--- config.mk ---
export PLATFORM = asap7
export DESIGN_NAME = sign_bit_merger
export DESIGN_NICKNAME = d
export VERILOG_FILES = /design/src/rtl/sign_bit_merger.sv
export SDC_FILE = /design/constraint.sdc
export NUM_CORES = 1
export LEC_CHECK = 0
export ABC_CLOCK_PERIOD_IN_PS = 525
export BUFFER_PORTS_ARGS = -buffer_cell BUFx3_ASAP7_75t_R
export CELL_PAD_IN_SITES_DETAIL_PLACEMENT = 1
export CELL_PAD_IN_SITES_GLOBAL_PLACEMENT = 2
export CORE_ASPECT_RATIO = 0.7
export CORE_MARGIN = 0.5
export CORE_UTILIZATION = 39
export CORNER = TC
export DETAILED_ROUTE_END_ITERATION = 16
export PLACE_DENSITY = 0.86
export SLEW_MARGIN = 20
export SYNTH_ARGS = -nofsm -noshare
export SYNTH_HDL_FRONTEND = slang
export SYNTH_SLANG_ARGS = --single-unit
--- constraint.sdc ---
# times in ps, capacitances in fF
create_clock -name clk -period 525 [get_ports clk]
set_input_delay 78.75 -clock clk [delete_from_list [all_inputs] [get_ports clk]]
set_output_delay 78.75 -clock clk [all_outputs]
set_load 5 [all_outputs]
--- src/rtl/sign_bit_merger.sv ---
// Merges per-segment sign-flip descriptors into a bitstream: inverts the final bit of each flagged segment.
// Optional flipped-bit statistics counter (flip_count) enabled by defining SIGN_MERGER_STAT_EN.
module sign_bit_merger #(
  parameter int unsigned STAT_W = 16
) (
  input  logic       clk,
  input  logic       rst,
  input  logic       clk_en,
  input  logic [7:0] count_in,
  input  logic       count_in_empty,
  output logic       count_in_rd,
  input  logic       bit_in,
  input  logic       bit_in_empty,
  output logic       bit_in_rd,
  input  logic       bit_out_afull,
  output logic       bit_out,
  output logic       bit_out_wr
`ifdef SIGN_MERGER_STAT_EN
  ,
  output logic [STAT_W-1:0] flip_count
`endif
);

  typedef enum logic [1:0] {IDLE, LOAD, RUN} state_e;

  state_e     state_q, state_d;
  logic [6:0] rem_q, rem_d;
  logic       flip_q, flip_d;
  logic       bv_q, bv_d;
  logic       bo_q, bo_d;
  logic       wr_q;
  logic       fire, last;

  assign last        = (rem_q == 7'd1);
  assign fire        = (state_q == RUN) && bv_q && !bit_out_afull && clk_en;
  assign bit_in_rd   = clk_en && (state_q == RUN) && (!bv_q || fire);
  assign count_in_rd = clk_en && (state_q == IDLE);
  assign bit_out     = bo_q;
  assign bit_out_wr  = wr_q;

  always_comb begin
    state_d = state_q;
    rem_d   = rem_q;
    flip_d  = flip_q;
    bo_d    = bo_q;
    bv_d    = bv_q;
    unique case (state_q)
      IDLE: if (clk_en && !count_in_empty) state_d = LOAD;
      LOAD: if (clk_en) begin
        rem_d   = count_in[6:0];
        flip_d  = count_in[7];
        state_d = (count_in[6:0] != 7'd0) ? RUN : IDLE;
      end
      RUN: if (fire) begin
        rem_d = rem_q - 7'd1;
        bo_d  = bit_in ^ (flip_q && last);
        if (last) state_d = IDLE;
      end
      default: state_d = IDLE;
    endcase
    // The FIFO holds its output until the next read, so bit_in stays valid while bv_q is set.
    if (bit_in_rd && !bit_in_empty) bv_d = 1'b1;
    else if (fire)                  bv_d = 1'b0;
  end

  always_ff @(posedge clk or negedge rst) begin
    if (!rst) begin
      state_q <= IDLE;
      rem_q   <= '0;
      flip_q  <= 1'b0;
      bv_q    <= 1'b0;
      bo_q    <= 1'b0;
      wr_q    <= 1'b0;
    end else begin
      state_q <= state_d;
      rem_q   <= rem_d;
      flip_q  <= flip_d;
      bv_q    <= bv_d;
      bo_q    <= bo_d;
      wr_q    <= fire;
    end
  end

`ifdef SIGN_MERGER_STAT_EN
  logic [STAT_W-1:0] fc_q;
  logic              flip_hit;

  assign flip_hit   = fire && flip_q && last;
  assign flip_count = fc_q;

  always_ff @(posedge clk or negedge rst) begin
    if (!rst)                      fc_q <= '0;
    else if (flip_hit && fc_q != '1) fc_q <= fc_q + 1'b1;
  end
`else
  // Statistics disabled: no flip_count port or counter.
`endif

endmodule

# Yosys cells after proc, flatten, opt, wreduce, memory -nomap -nowiden
# Index checks and enable logic that the tools add are counted.
[totals]
ff_bits = 13
input_bits = 15
out_inout_bits = 4
[op_classes]
n_addsub = 1
n_eq_ne = 7
muxes = 11
n_bitwise = 1
reduce_logical = 22
[ops]
columns = ["op", "n"]
rows = [
  ["7-bit 2-to-1 mux", 2],
  ["7-bit case mux with 2 select lines", 1],
  ["2-bit 2-to-1 mux", 5],
  ["1-bit logical AND", 9],
  ["7-bit by 1-bit == test with 1-bit output (second input constant)", 1],
  ["7-bit nonzero test", 1],
  ["7-bit by 1-bit subtractor with 7-bit output (second input constant)", 1],
  ["2-bit inequality test (second input constant)", 3],
  ["2-bit case mux with 3 select lines", 1],
  ["1-bit zero test", 4],
  ["2-bit AND reduction", 2],
  ["4-bit AND reduction", 1],
  ["2-bit nonzero test", 2],
  ["3-bit AND reduction", 1],
  ["2-bit by 1-bit == test with 1-bit output (second input constant)", 1],
  ["2-bit == test (second input constant)", 1],
  ["2-bit zero test", 1],
  ["1-bit 2-to-1 mux", 2],
  ["2-bit by 1-bit inequality test with 1-bit output (second input constant)", 1],
  ["1-bit logical OR", 1],
  ["1-bit XOR", 1],
]

# Depth between registers and ports, before layout
# Gate-level depths: netlist of the first run.
[logic_depth]
ltp_word = 8
depth_mapped = 6
ltp_nobuf = 5

# Least setup slack after synthesis of the first run
# OpenSTA, ideal clock, no wires.
[synth_path]
path_kind = "register to output"
from = "reg state_q[1]"
to = "out bit_in_rd"
arrival_time_ps = 161.3
required_ps = 446.2
path_slack_ps = 284.9
path_stages_with_launch = 5
n_path_buf = 1
cell_sequence = "DFFASRHQNx1 -> BUFx3 -> INVx3 -> AND2x2 -> OA211x2"
[synth_between]
elab_chain_cells = 6
elab_cells_between_ends = 7
classes_between = "eq/ne (1); reduce/logical (6)"
[synth_rtl]
columns = ["element", "line", "source"]
rows = [
  ["start, declared", "26", "state_e state_q, state_d;"],
  ["start signal, assigned", "75", "state_q <= state_d;"],
  ["2-bit == test (*)", "35, 36", ""],
  ["1-bit logical AND (3 in a row)", "35", "assign fire = (state_q == RUN) && bv_q && !bit_out_afull && clk_en;"],
  ["1-bit logical OR", "36", "assign bit_in_rd = clk_en && (state_q == RUN) && (!bv_q || fire);"],
  ["1-bit logical AND (*)", "36", ""],
  ["end, declared", "14", "output logic bit_in_rd,"],
]
# Mark *: on every way between the ends. The rest lies on a longest branch, timed or not.

# Final worst setup path of the first run
# Same ends and word-level chain as after synthesis.

==> results of run 1 <==
-- worst max-delay path, delay by kind of cell (launching register included) --
kind            cells  cell delay (ps)
flops               1               95
buf+inv             2               52
compound gates      1               36
simple gates        1               31
-- flip-flops by register name, summed over array words and instances, names as in the netlist --
name        count
bit_out_wr      1
state_q         2
bit_out         1
bv_q            1
rem_q           7
flip_q          1
-- logic make-up (layout without fill, tap and decap cells) --
kind of cell           count (synthesis)  count (layout)
and+or+nand+nor                       34              34
DFF                                   13              13
buffers and inverters                 17              34
other                                  1              13
AOI/OAI and AO/OA                     27              27
-- cells in the mapped netlist --
cell | count | area, sq um
DFFASRHQNx1 | 13 | 4.93
INVx1 | 9 | 0.394
OR3x1 | 8 | 0.700
OA211x2 | 6 | 0.700
OAI22x1 | 6 | 0.875
AND2x2 | 5 | 0.437
AND3x1 | 5 | 0.437
AND4x1 | 5 | 0.510
AOI22x1 | 4 | 0.583
AND5x1 | 3 | 0.350
AOI211x1 | 3 | 0.525
AO32x1 | 2 | 0.233
AOI21x1 | 2 | 0.233
BUFx2 | 2 | 0.146
NAND2x1 | 2 | 0.175
NOR2x1 | 2 | 0.175
OR4x1 | 2 | 0.204
AND3x2 | 1 | 0.102
AO21x1 | 1 | 0.0875
BUFx3 | 1 | 0.0875
BUFx4f | 1 | 0.117
BUFx6f | 1 | 0.146
INVx3 | 1 | 0.0729
INVx4 | 1 | 0.0875
INVx5 | 1 | 0.102
OA21x2 | 1 | 0.102
OA221x2 | 1 | 0.233
OAI21x1 | 1 | 0.117
OR5x2 | 1 | 0.131
TIEHIx1 | 1 | 0.0437
-- final timing paths --
check | from | to | slack (ps)
worst max-delay path | state_q[1]$_DFFE_PN0P_ | bit_in_rd | 187
worst min-delay path | rst | state_q[0]$_DFFE_PN0P_ | 28
worst max register to register | state_q[1]$_DFFE_PN0P_ | rem_q[6]$_DFFE_PN0P_ | 266
worst min register to register | rem_q[5]$_DFFE_PN0P_ | rem_q[5]$_DFFE_PN0P_ | 57
max in group asynchronous | rst | rem_q[2]$_DFFE_PN0P_ | 480
min in group clk | count_in[2] | rem_q[2]$_DFFE_PN0P_ | 53
-- where the power goes --
| part | switching (W) | total (W) | internal (W) | leakage, nW |
|---|---|---|---|---|
| Combinational | 0.0000430 | 0.0000792 | 0.0000362 | 8.15 |
| Clock | 0.00000984 | 0.0000176 | 0.00000773 | 0.273 |
| Sequential | 0.0000217 | 0.0000690 | 0.0000473 | 2.23 |
| Total | 0.0000745 | 0.000166 | 0.0000912 | 10.7 |
-- cell type report --
| type | instances | area [sq um] |
|---|---|---|
| fill | 213 | 15.6 |
| multi-input combinational | 61 | 6.91 |
| sequential | 13 | 4.93 |
| timing repair buffer | 18 | 1.57 |
| tap | 34 | 0.991 |
| inverter | 12 | 0.656 |
| tie | 13 | 0.569 |
| clock buffer | 4 | 0.292 |
-- per-stage QoR --
step | setup WS, ps | hold slack [ps] | instances | instance area, sq um | util
final | 187 | 27.7 | 155 | 15.9 | 0.506
after global routing | 178 | 26.2 | 155 | 15.9 | 0.506
after CTS | 188 | 27.7 | 155 | 15.9 | 0.506
after detailed placement | 240 | 57.6 | 151 | 15.6 | 0.497
after global placement | 246 | 56.5 | 151 | 15.6 | 0.497
after floorplan | 285 | 54.9 | 104 | 13.6 | -
-- metal layers --
| metal | vias to the layer above | global-route usage | routed length (um) |
|---|---|---|---|
| M1 | 394 | - | - |
| M2 | 581 | 0.211 | 121 |
| M3 | 60 | 0.160 | 142 |
| M4 | 18 | 0.0263 | 18 |
| M5 | 0 | 0.0253 | 9 |
| M6 | 0 | 0 | 0 |
| M7 | - | 0 | 0 |
==> results.tsv, run 1 <==
metric	value	unit
status	complete, no violations	
critical-path cell list	INVx3, AND2x2, OA211x2, BUFx3	
clk root buf	BUFx2	
Std-Cell Rows	17	
num ports	19	
most frequent cells in the layout	BUFx3 (18), DFFASRHQNx1 (13), TIEHIx1 (13)	
Starting Density	0.414	
Detail Route Antenna Nets	0	
Worst slew margin	0.683	
CP arrival	260	ps
CTS Hold Bufs	0	
Clock Skew	3.75	ps
CTS buffer count	3	
DRT Pass-1 Iters	2	
Pleak	10.7	nW
Hold Crit Class	in -> async	
sequential area share after synthesis	0.378	
full die area	46.2	sq um
peak supply drop	1560	uV
Tot GR Track Use	0.0855	
iteration-0 DRC count of the detailed router	24	
WP data required	446	ps
Gate Count Post-Synth	92	
IO Port Bufs	18	
RePlAce Congestion	0.494	
Die H	5.84	um
Final Cycle Share	0.644	
CP startpoint kind	register	
Die X	7.91	um
adder-cell share of the synthesized area	0	
post-CTS sizing	0	
worst-case reg-to-reg path depth	4	
Compound-Gate Fraction of Synth Area	0.283	
largest net degree at the start of global routing	17	
mapped cell area	13.0	sq um
Simple-Gate Fraction of Synth Area	0.247	
highest clock rate	2960	MHz
Via density	6.79	
xor and xnor area share after synthesis	0	
vias in the first global route	1021	
H-tree depth	1	
main combinational cell family by area after synthesis	compound AO/OA/AOI/OAI gates	
setup_tns	0	ps
CP peak stage delay	95	ps
syn avg cell area	0.142	sq um
first-pass GRT wire length	478	um
TritonCTS clock tree	done	
Slew Limit Fails	0	
layout net count	137	
commonest non-fill, non-tap cell in the layout	BUFx3	
worst skew pair latency	43	ps
Wirelength per Cell	1.88	um
Final setup viols	0	
core area	31.5	sq um
clk buf depth	2	
Warnings, synthesis	1	
CTS Sinks	13	
overall power	0.000166	W
estimated wirelength of the detail-placed design	231	um
Hold Vio Cnt, Final	0	
#FFs+latches synth	13	
CTS clk-pin slew, worst paths	25	ps
CP endpoint kind	primary output	
RSZ-0062 raised after global routing	no	
DRT Wirelength	291	um
kind of critical path	reg -> out	
slowest library cell on the worst path	DFFASRHQNx1	
maxcap violations	0	
Pwr Density	10400	nW/um^2
# DRC	0	
Vias	1053	
worst-path fanout max	10	
ANT cells	0	
grt total ovfl	0	
share of cells above drive strength 1	0.331	
Worst Max-Slew Pin Slew	102	ps
postcts setup bufs	0	
Yosys cell types	30	
area grow syn2layout	22.1	%
Tmin final	338	ps
(Power assumes the default switching activity.)
==> run 2: changes to the inputs <==
- ABC_AREA: not set -> 1
- ABC_CLOCK_PERIOD_IN_PS: 525 -> 300
- CORE_UTILIZATION: 39 -> 32
- PLACE_DENSITY: 0.86 -> 0.77
- clock period: 525 -> 300 ps (I/O delays scaled with it)
==> run 2 against run 1 <==
  * Setup slack got worse by 160 ps
  * Critical path type unchanged
  * Clock power grew 77%
  * Synthesized cell count rose by 11%
  * Synthesized area rose by 2.6%
  * Via count decreased by 9.3%
  * Global-route usage decreased by 2.5 points
  * Largest cell class unchanged
  * Sequential power is 55% higher
  * Cell area is 6.0% higher
==> results.tsv, run 2 <==
metric	value	unit	change
most frequent cells in the layout	BUFx3 (19), INVx1 (13), DFFASRHQNx1 (13), TIEHIx1 (13), NOR2x1 (12)		
Pwr Density	18700	nW/um^2	+80%
WP buf/inv	1		-1
routed length on M2	122	um	+0.83%
Via density	5.46		-20%
biggest regs	rem_q x7, state_q x2		
max reg flops	7		unchanged
M3 Wirelength	109	um	-23%
CTS Sinks	13		unchanged
CP arrival	228	ps	-31 ps
Pleak	11.1	nW	+4.6%
kind of critical path	reg -> out		
Std-Cell Rows	19		+2
Gate Count Post-Synth	102		+11%
Hold Crit Class	in -> async		
CP endpoint kind	primary output		
mapped cell area	13.4	sq um	+2.6%
# DRC	0		unchanged
area grow syn2layout	26.3	%	
share of cells above drive strength 1	0.321		-0.00941
syn avg cell area	0.131	sq um	-7.5%
Synth top cells by count	DFFASRHQNx1 (13), INVx1 (13), NOR2x1 (12)		
CP startpoint kind	register		
RePlAce Congestion	0.474		-4.1%
worst skew pair latency	42	ps	about the same
worst-case reg-to-reg path depth	5		+1
CP peak stage delay	88	ps	-7 ps
WP data required	255	ps	-191 ps
CTS clk-pin slew, worst paths	25	ps	about the same
estimated wirelength of the detail-placed design	211	um	-8.7%
Wirelength per Cell	1.47	um	-22%
prevailing post-synth register cell	DFFASRHQNx1		
Hold Vio Cnt, Final	0		unchanged
RSZ-0062 raised after global routing	no		
Warnings, synthesis	1		unchanged
layout net count	153		+12%
CTS buffer count	3		unchanged
Tot GR Track Use	0.0606		-0.0249
Starting Density	0.340		-0.0742
sequential area share after synthesis	0.369		-0.00948
TritonCTS clock tree	done		
worst-path fanout max	6		-4
first-pass GRT wire length	411	um	-14%
num ports	19		unchanged
worst reg2reg path startpoint	state_q[0]$_DFFE_PN0P_		
Yosys cell types	24		-20%
slowest library cell on the worst path	DFFASRHQNx1		
Final setup viols	0		unchanged
peak supply drop	3100	uV	+99%
status	complete, no violations		
ranking of synthesized cells by area	DFFASRHQNx1 (37%), OAI21x1 (9.6%), NOR2x1 (7.9%)		
reg2reg end	rem_q[2]$_DFFE_PN0P_		
largest net degree at the start of global routing	14		-3
reg-to-reg slack, setup	29	ps	-237 ps
Die H	6.41	um	+9.8%
Largest delay share family, worst path	flip-flops		
Slew Limit Fails	0		unchanged
grt total ovfl	0		unchanged
Final Cycle Share	0.911		
clk root buf	BUFx2		
final instance area	16.9	sq um	+6.0%
DRT Wirelength	257	um	-12%
ANT cells	0		unchanged
Vias	955		-9.3%
postcts setup bufs	0		unchanged
iteration-0 DRC count of the detailed router	4		-83%
DRT Pass-1 Iters	2		unchanged
M4 wire len	19	um	+5.6%
Clock Skew	2.86	ps	-0.889 ps
highest clock rate	3660	MHz	
full die area	55.9	sq um	+21%
post-synth top area cell	DFFASRHQNx1		
critical-path cell list	NAND2x2, NOR2x2, OA21x2, BUFx3		
Tmin final	273	ps	
Largest Register	rem_q		
Worst Max-Slew Pin Slew	106	ps	+4.73 ps
H-tree depth	1		unchanged
vias in the first global route	899		-12%
maxcap violations	0		unchanged
setup_tns	0	ps	unchanged
clk buf depth	2		unchanged
Placed Area	16.5	sq um	+5.7%
Die X	8.73	um	+10%
Synth top area share	0.369		-0.00948
Worst slew margin	0.668		-0.0148
Post-synth ARST share	1.00		unchanged
#FFs+latches synth	13		unchanged
commonest non-fill, non-tap cell in the layout	BUFx3		
core area	39.3	sq um	+25%
Detail Route Antenna Nets	0		unchanged
Fill cells	272		+28%
IO Port Bufs	18		unchanged
## run 2: through the flow
step | utilization | power (W) | hold slack (ps) | cells | worst slack (ps)
global route | 0.429 | 0.000330 | 9.34 | 175 | 15.0
finish | 0.429 | 0.000316 | 10.1 | 175 | 26.7
global placement | 0.420 | 0.000287 | 46.9 | 170 | 35.1
CTS | 0.429 | 0.000319 | 9.99 | 175 | 25.7
detailed placement | 0.420 | 0.000288 | 46.6 | 170 | 28.2
floorplan | - | 0.000259 | 23.8 | 114 | 56.2
## run 2: final cells by class
class,instances,area [sq um],share of cell area
tap,38,1.11,0.0656
multi-input combinational,72,7.51,0.445
tie,13,0.569,0.0337
timing repair buffer,20,1.74,0.103
inverter,15,0.744,0.0440
clock buffer,4,0.292,0.0173
sequential,13,4.93,0.292
## run 2: layer usage
metal | global-route usage | part of all wire | up-vias
M1 | - | - | 383
M2 | 0.153 | 0.47 | 517
M3 | 0.102 | 0.42 | 43
M4 | 0.0278 | 0.074 | 12
M5 | 0.0173 | 0.023 | 0
M6 | 0 | 0 | 0
M7 | 0 | 0 | -
## run 2: kinds of logic after synthesis
logic type                Yosys count  share of synthesized area
AOI/OAI and AO/OA                  27                      0.218
xor gates and xnor gates            2                     0.0240
buffers and inverters              16                     0.0665
DFF                                13                      0.369
other                               1                    0.00327
and+or+nand+nor                    43                      0.320
## run 2: what timing repair did
action                    4_1_cts  5_1_grt
resized for setup               0        0
hold buffers                    1        0
hold endpoints to repair       13        0
## run 2: worst max path at each step
stage | slack, ps | cells after the start | end | from
5_1_grt | 15 | 5 | rem_q[2]$_DFFE_PN0P_ | state_q[0]$_DFFE_PN0P_
6_report | 27 | 4 | bit_in_rd | state_q[0]$_DFFE_PN0P_
3_3_place_gp | 35 | 5 | rem_q[2]$_DFFE_PN0P_ | state_q[0]$_DFFE_PN0P_
2_1_floorplan | 56 | 6 | rem_q[4]$_DFFE_PN0P_ | state_q[0]$_DFFE_PN0P_
4_1_cts | 26 | 4 | bit_in_rd | state_q[0]$_DFFE_PN0P_
3_5_place_dp | 28 | 5 | rem_q[2]$_DFFE_PN0P_ | state_q[0]$_DFFE_PN0P_
## run 2: report_power, final
| group | total, W | switching, W | leakage [nW] | internal, W |
|---|---|---|---|---|
| Combinational | 0.000178 | 0.000104 | 8.65 | 0.0000744 |
| Sequential | 0.000107 | 0.0000258 | 2.21 | 0.0000812 |
| Clock | 0.0000311 | 0.0000175 | 0.273 | 0.0000135 |
==> run 3: changes to the inputs <==
==> constraint.sdc (replaced) <==
# times in ps, capacitances in fF
create_clock -name clk -period 300 [get_ports clk]
set_input_delay 0 -clock clk [delete_from_list [all_inputs] [get_ports clk]]
set_output_delay 0 -clock clk [all_outputs]
set_load 5 [all_outputs]
==> run 3 against run 2 <==
  * Via count rose by 7.4%
  * Sequential power barely moved
  * Combinational power rose by 5%
  * Clock skew rose by 0.066 ps
  * Fmax rose by 0.79%
  * Global-route usage rose by 0.32 points
  * Critical path type is now reg -> reg
==> results.tsv, run 3 (synthesis results as in run 2) <==
metric	value	unit	change
status	complete, no violations		
Pwr Density	17700	nW/um^2	-5.5%
Slew Limit Fails	0		unchanged
ANT cells	0		unchanged
TritonCTS clock tree	done		
DP Cell Count	170		unchanged
worst skew pair latency	43	ps	about the same
Tot GR Track Use	0.0637		+0.00315
commonest non-fill, non-tap cell in the layout	BUFx2		
Final Cycle Share	0.904		-0.00710
Starting Density	0.340		unchanged
vias in the first global route	980		+9.0%
worst-path fanout max	11		+5
# DRC	0		unchanged
Worst slew margin	0.663		-0.00443
RePlAce Congestion	0.474		unchanged
iteration-0 DRC count of the detailed router	13		+9
Via density	5.26		-3.6%
Pleak	12.5	nW	+12%
Largest delay share family, worst path	simple AND/OR/NAND/NOR gates		
final instance area	18.3	sq um	+8.6%
peak supply drop	3150	uV	+1.6%
CP endpoint kind	register		
CP startpoint kind	register		
Wirelength per Cell	1.36	um	-7.1%
layout net count	173		+13%
grt total ovfl	0		unchanged
Die H	6.41	um	unchanged
Clock Skew	2.93	ps	+0.0662 ps
Cell Count, Final, Fillers Out	195		+11%
Place WS	28.2	ps	unchanged
CP Depth	5		+1
Worst Max-Slew Pin Slew	108	ps	+1.42 ps
slowest library cell on the worst path	DFFASRHQNx1		
clk buf depth	2		unchanged
full die area	55.9	sq um	unchanged
maxcap violations	0		unchanged
Die X	8.73	um	unchanged
IO Port Bufs	18		unchanged
H-tree depth	1		unchanged
M3 Wirelength	115	um	+5.5%
CTS clk-pin slew, worst paths	25	ps	about the same
min setup slack post-route	28.9	ps	+2.13 ps
Placed Area	16.5	sq um	unchanged
CTS buffer count	3		unchanged
Std-Cell Rows	19		unchanged
core area	39.3	sq um	unchanged
DRT Pass-1 Iters	2		unchanged
post-CTS sizing	0		unchanged
first-pass GRT wire length	437	um	+6.3%
WP buf/inv	0		-1
share of cells above drive strength 1	0.408		+0.0865
clk root buf	BUFx2		
overall power	0.000325	W	+2.6%
area grow syn2layout	37.2	%	
highest clock rate	3690	MHz	+0.79%
Final setup viols	0		unchanged
WP data required	326	ps	+71 ps
routed length on M2	125	um	+2.5%
Detail Route Antenna Nets	0		unchanged
M4 wire len	18	um	-5.3%
largest net degree at the start of global routing	14		unchanged
estimated wirelength of the detail-placed design	211	um	unchanged
RSZ-0062 raised after global routing	no		
CP arrival	297	ps	+69 ps
max reg flops	7		unchanged
Vias	1026		+7.4%
Tmin final	271	ps	-2.13 ps
Hold Vio Cnt, Final	0		unchanged
kind of critical path	reg -> reg		
setup_tns	0	ps	unchanged
worst-case reg-to-reg path depth	5		unchanged
Fill cells	288		+5.9%
critical-path cell list	NOR2x1, AND2x2, AOI21x1, NAND2x1, NAND2x2		
DRT Wirelength	266	um	+3.5%
CTS Sinks	13		unchanged
biggest regs	rem_q x7, state_q x2		
num ports	19		unchanged
Largest Register	rem_q		
most frequent cells in the layout	BUFx2 (25), BUFx3 (19), INVx1 (13), DFFASRHQNx1 (13), TIEHIx1 (13)		
CP peak stage delay	87	ps	about the same
Hold Crit Class	in -> async		
[run 3: tightest hold or removal path, delay by kind of cell]
kind,cells,cell delay [ps]
buffers and inverters,4,78
[run 3: final timing paths]
kind                                         from                   end  slack (ps)
max                        state_q[0]$_DFFE_PN0P_  rem_q[2]$_DFFE_PN0P_          29
min                                           rst      bv_q$_DFFE_PN0P_         0.9
max reg2reg                state_q[0]$_DFFE_PN0P_  rem_q[2]$_DFFE_PN0P_          29
min reg2reg                   bit_out$_DFFE_PN0P_   bit_out$_DFFE_PN0P_          72
max in group asynchronous                     rst    flip_q$_DFFE_PN0P_         278
min in group clk                      count_in[7]    flip_q$_DFFE_PN0P_           3
[run 3: report_power, final]
part	switching [W]	internal, W
Sequential	0.0000258	0.0000812
Clock	0.0000176	0.0000135
Combinational	0.000106	0.0000806
Total	0.000150	0.000175
[run 3: through the flow]
| step | util | hold slack [ps] |
|---|---|---|
| 4_1_cts | 0.466 | 1.32 |
| 6_report | 0.466 | 0.895 |
| 3_5_place_dp | 0.420 | 1.62 |
| 2_1_floorplan | - | -21.2 |
| 3_3_place_gp | 0.420 | 1.89 |
| 5_1_grt | 0.466 | 1.01 |
[run 3: final cells by class]
cell class	count	area, sq um	share of cell area
multi-input combinational	72	7.51	0.409
sequential	13	4.93	0.269
timing repair buffer	40	3.19	0.174
tap	38	1.11	0.0604
inverter	15	0.744	0.0405
tie	13	0.569	0.0310
clock buffer	4	0.292	0.0159
[run 3: timing repair]
item / CTS / global route
setup buffers: 0 / 0
hold buffers: 21 / 0
endpoints found under the hold margin: 24 / 0
[run 3: routing by layer]
metal	vias to the layer above	part of all wire	global-route usage
M3	44	0.43	0.113
M4	12	0.068	0.0263
M1	423	-	-
M7	-	0	0
M6	0	0	0
M5	0	0.026	0.0189
M2	547	0.47	0.156
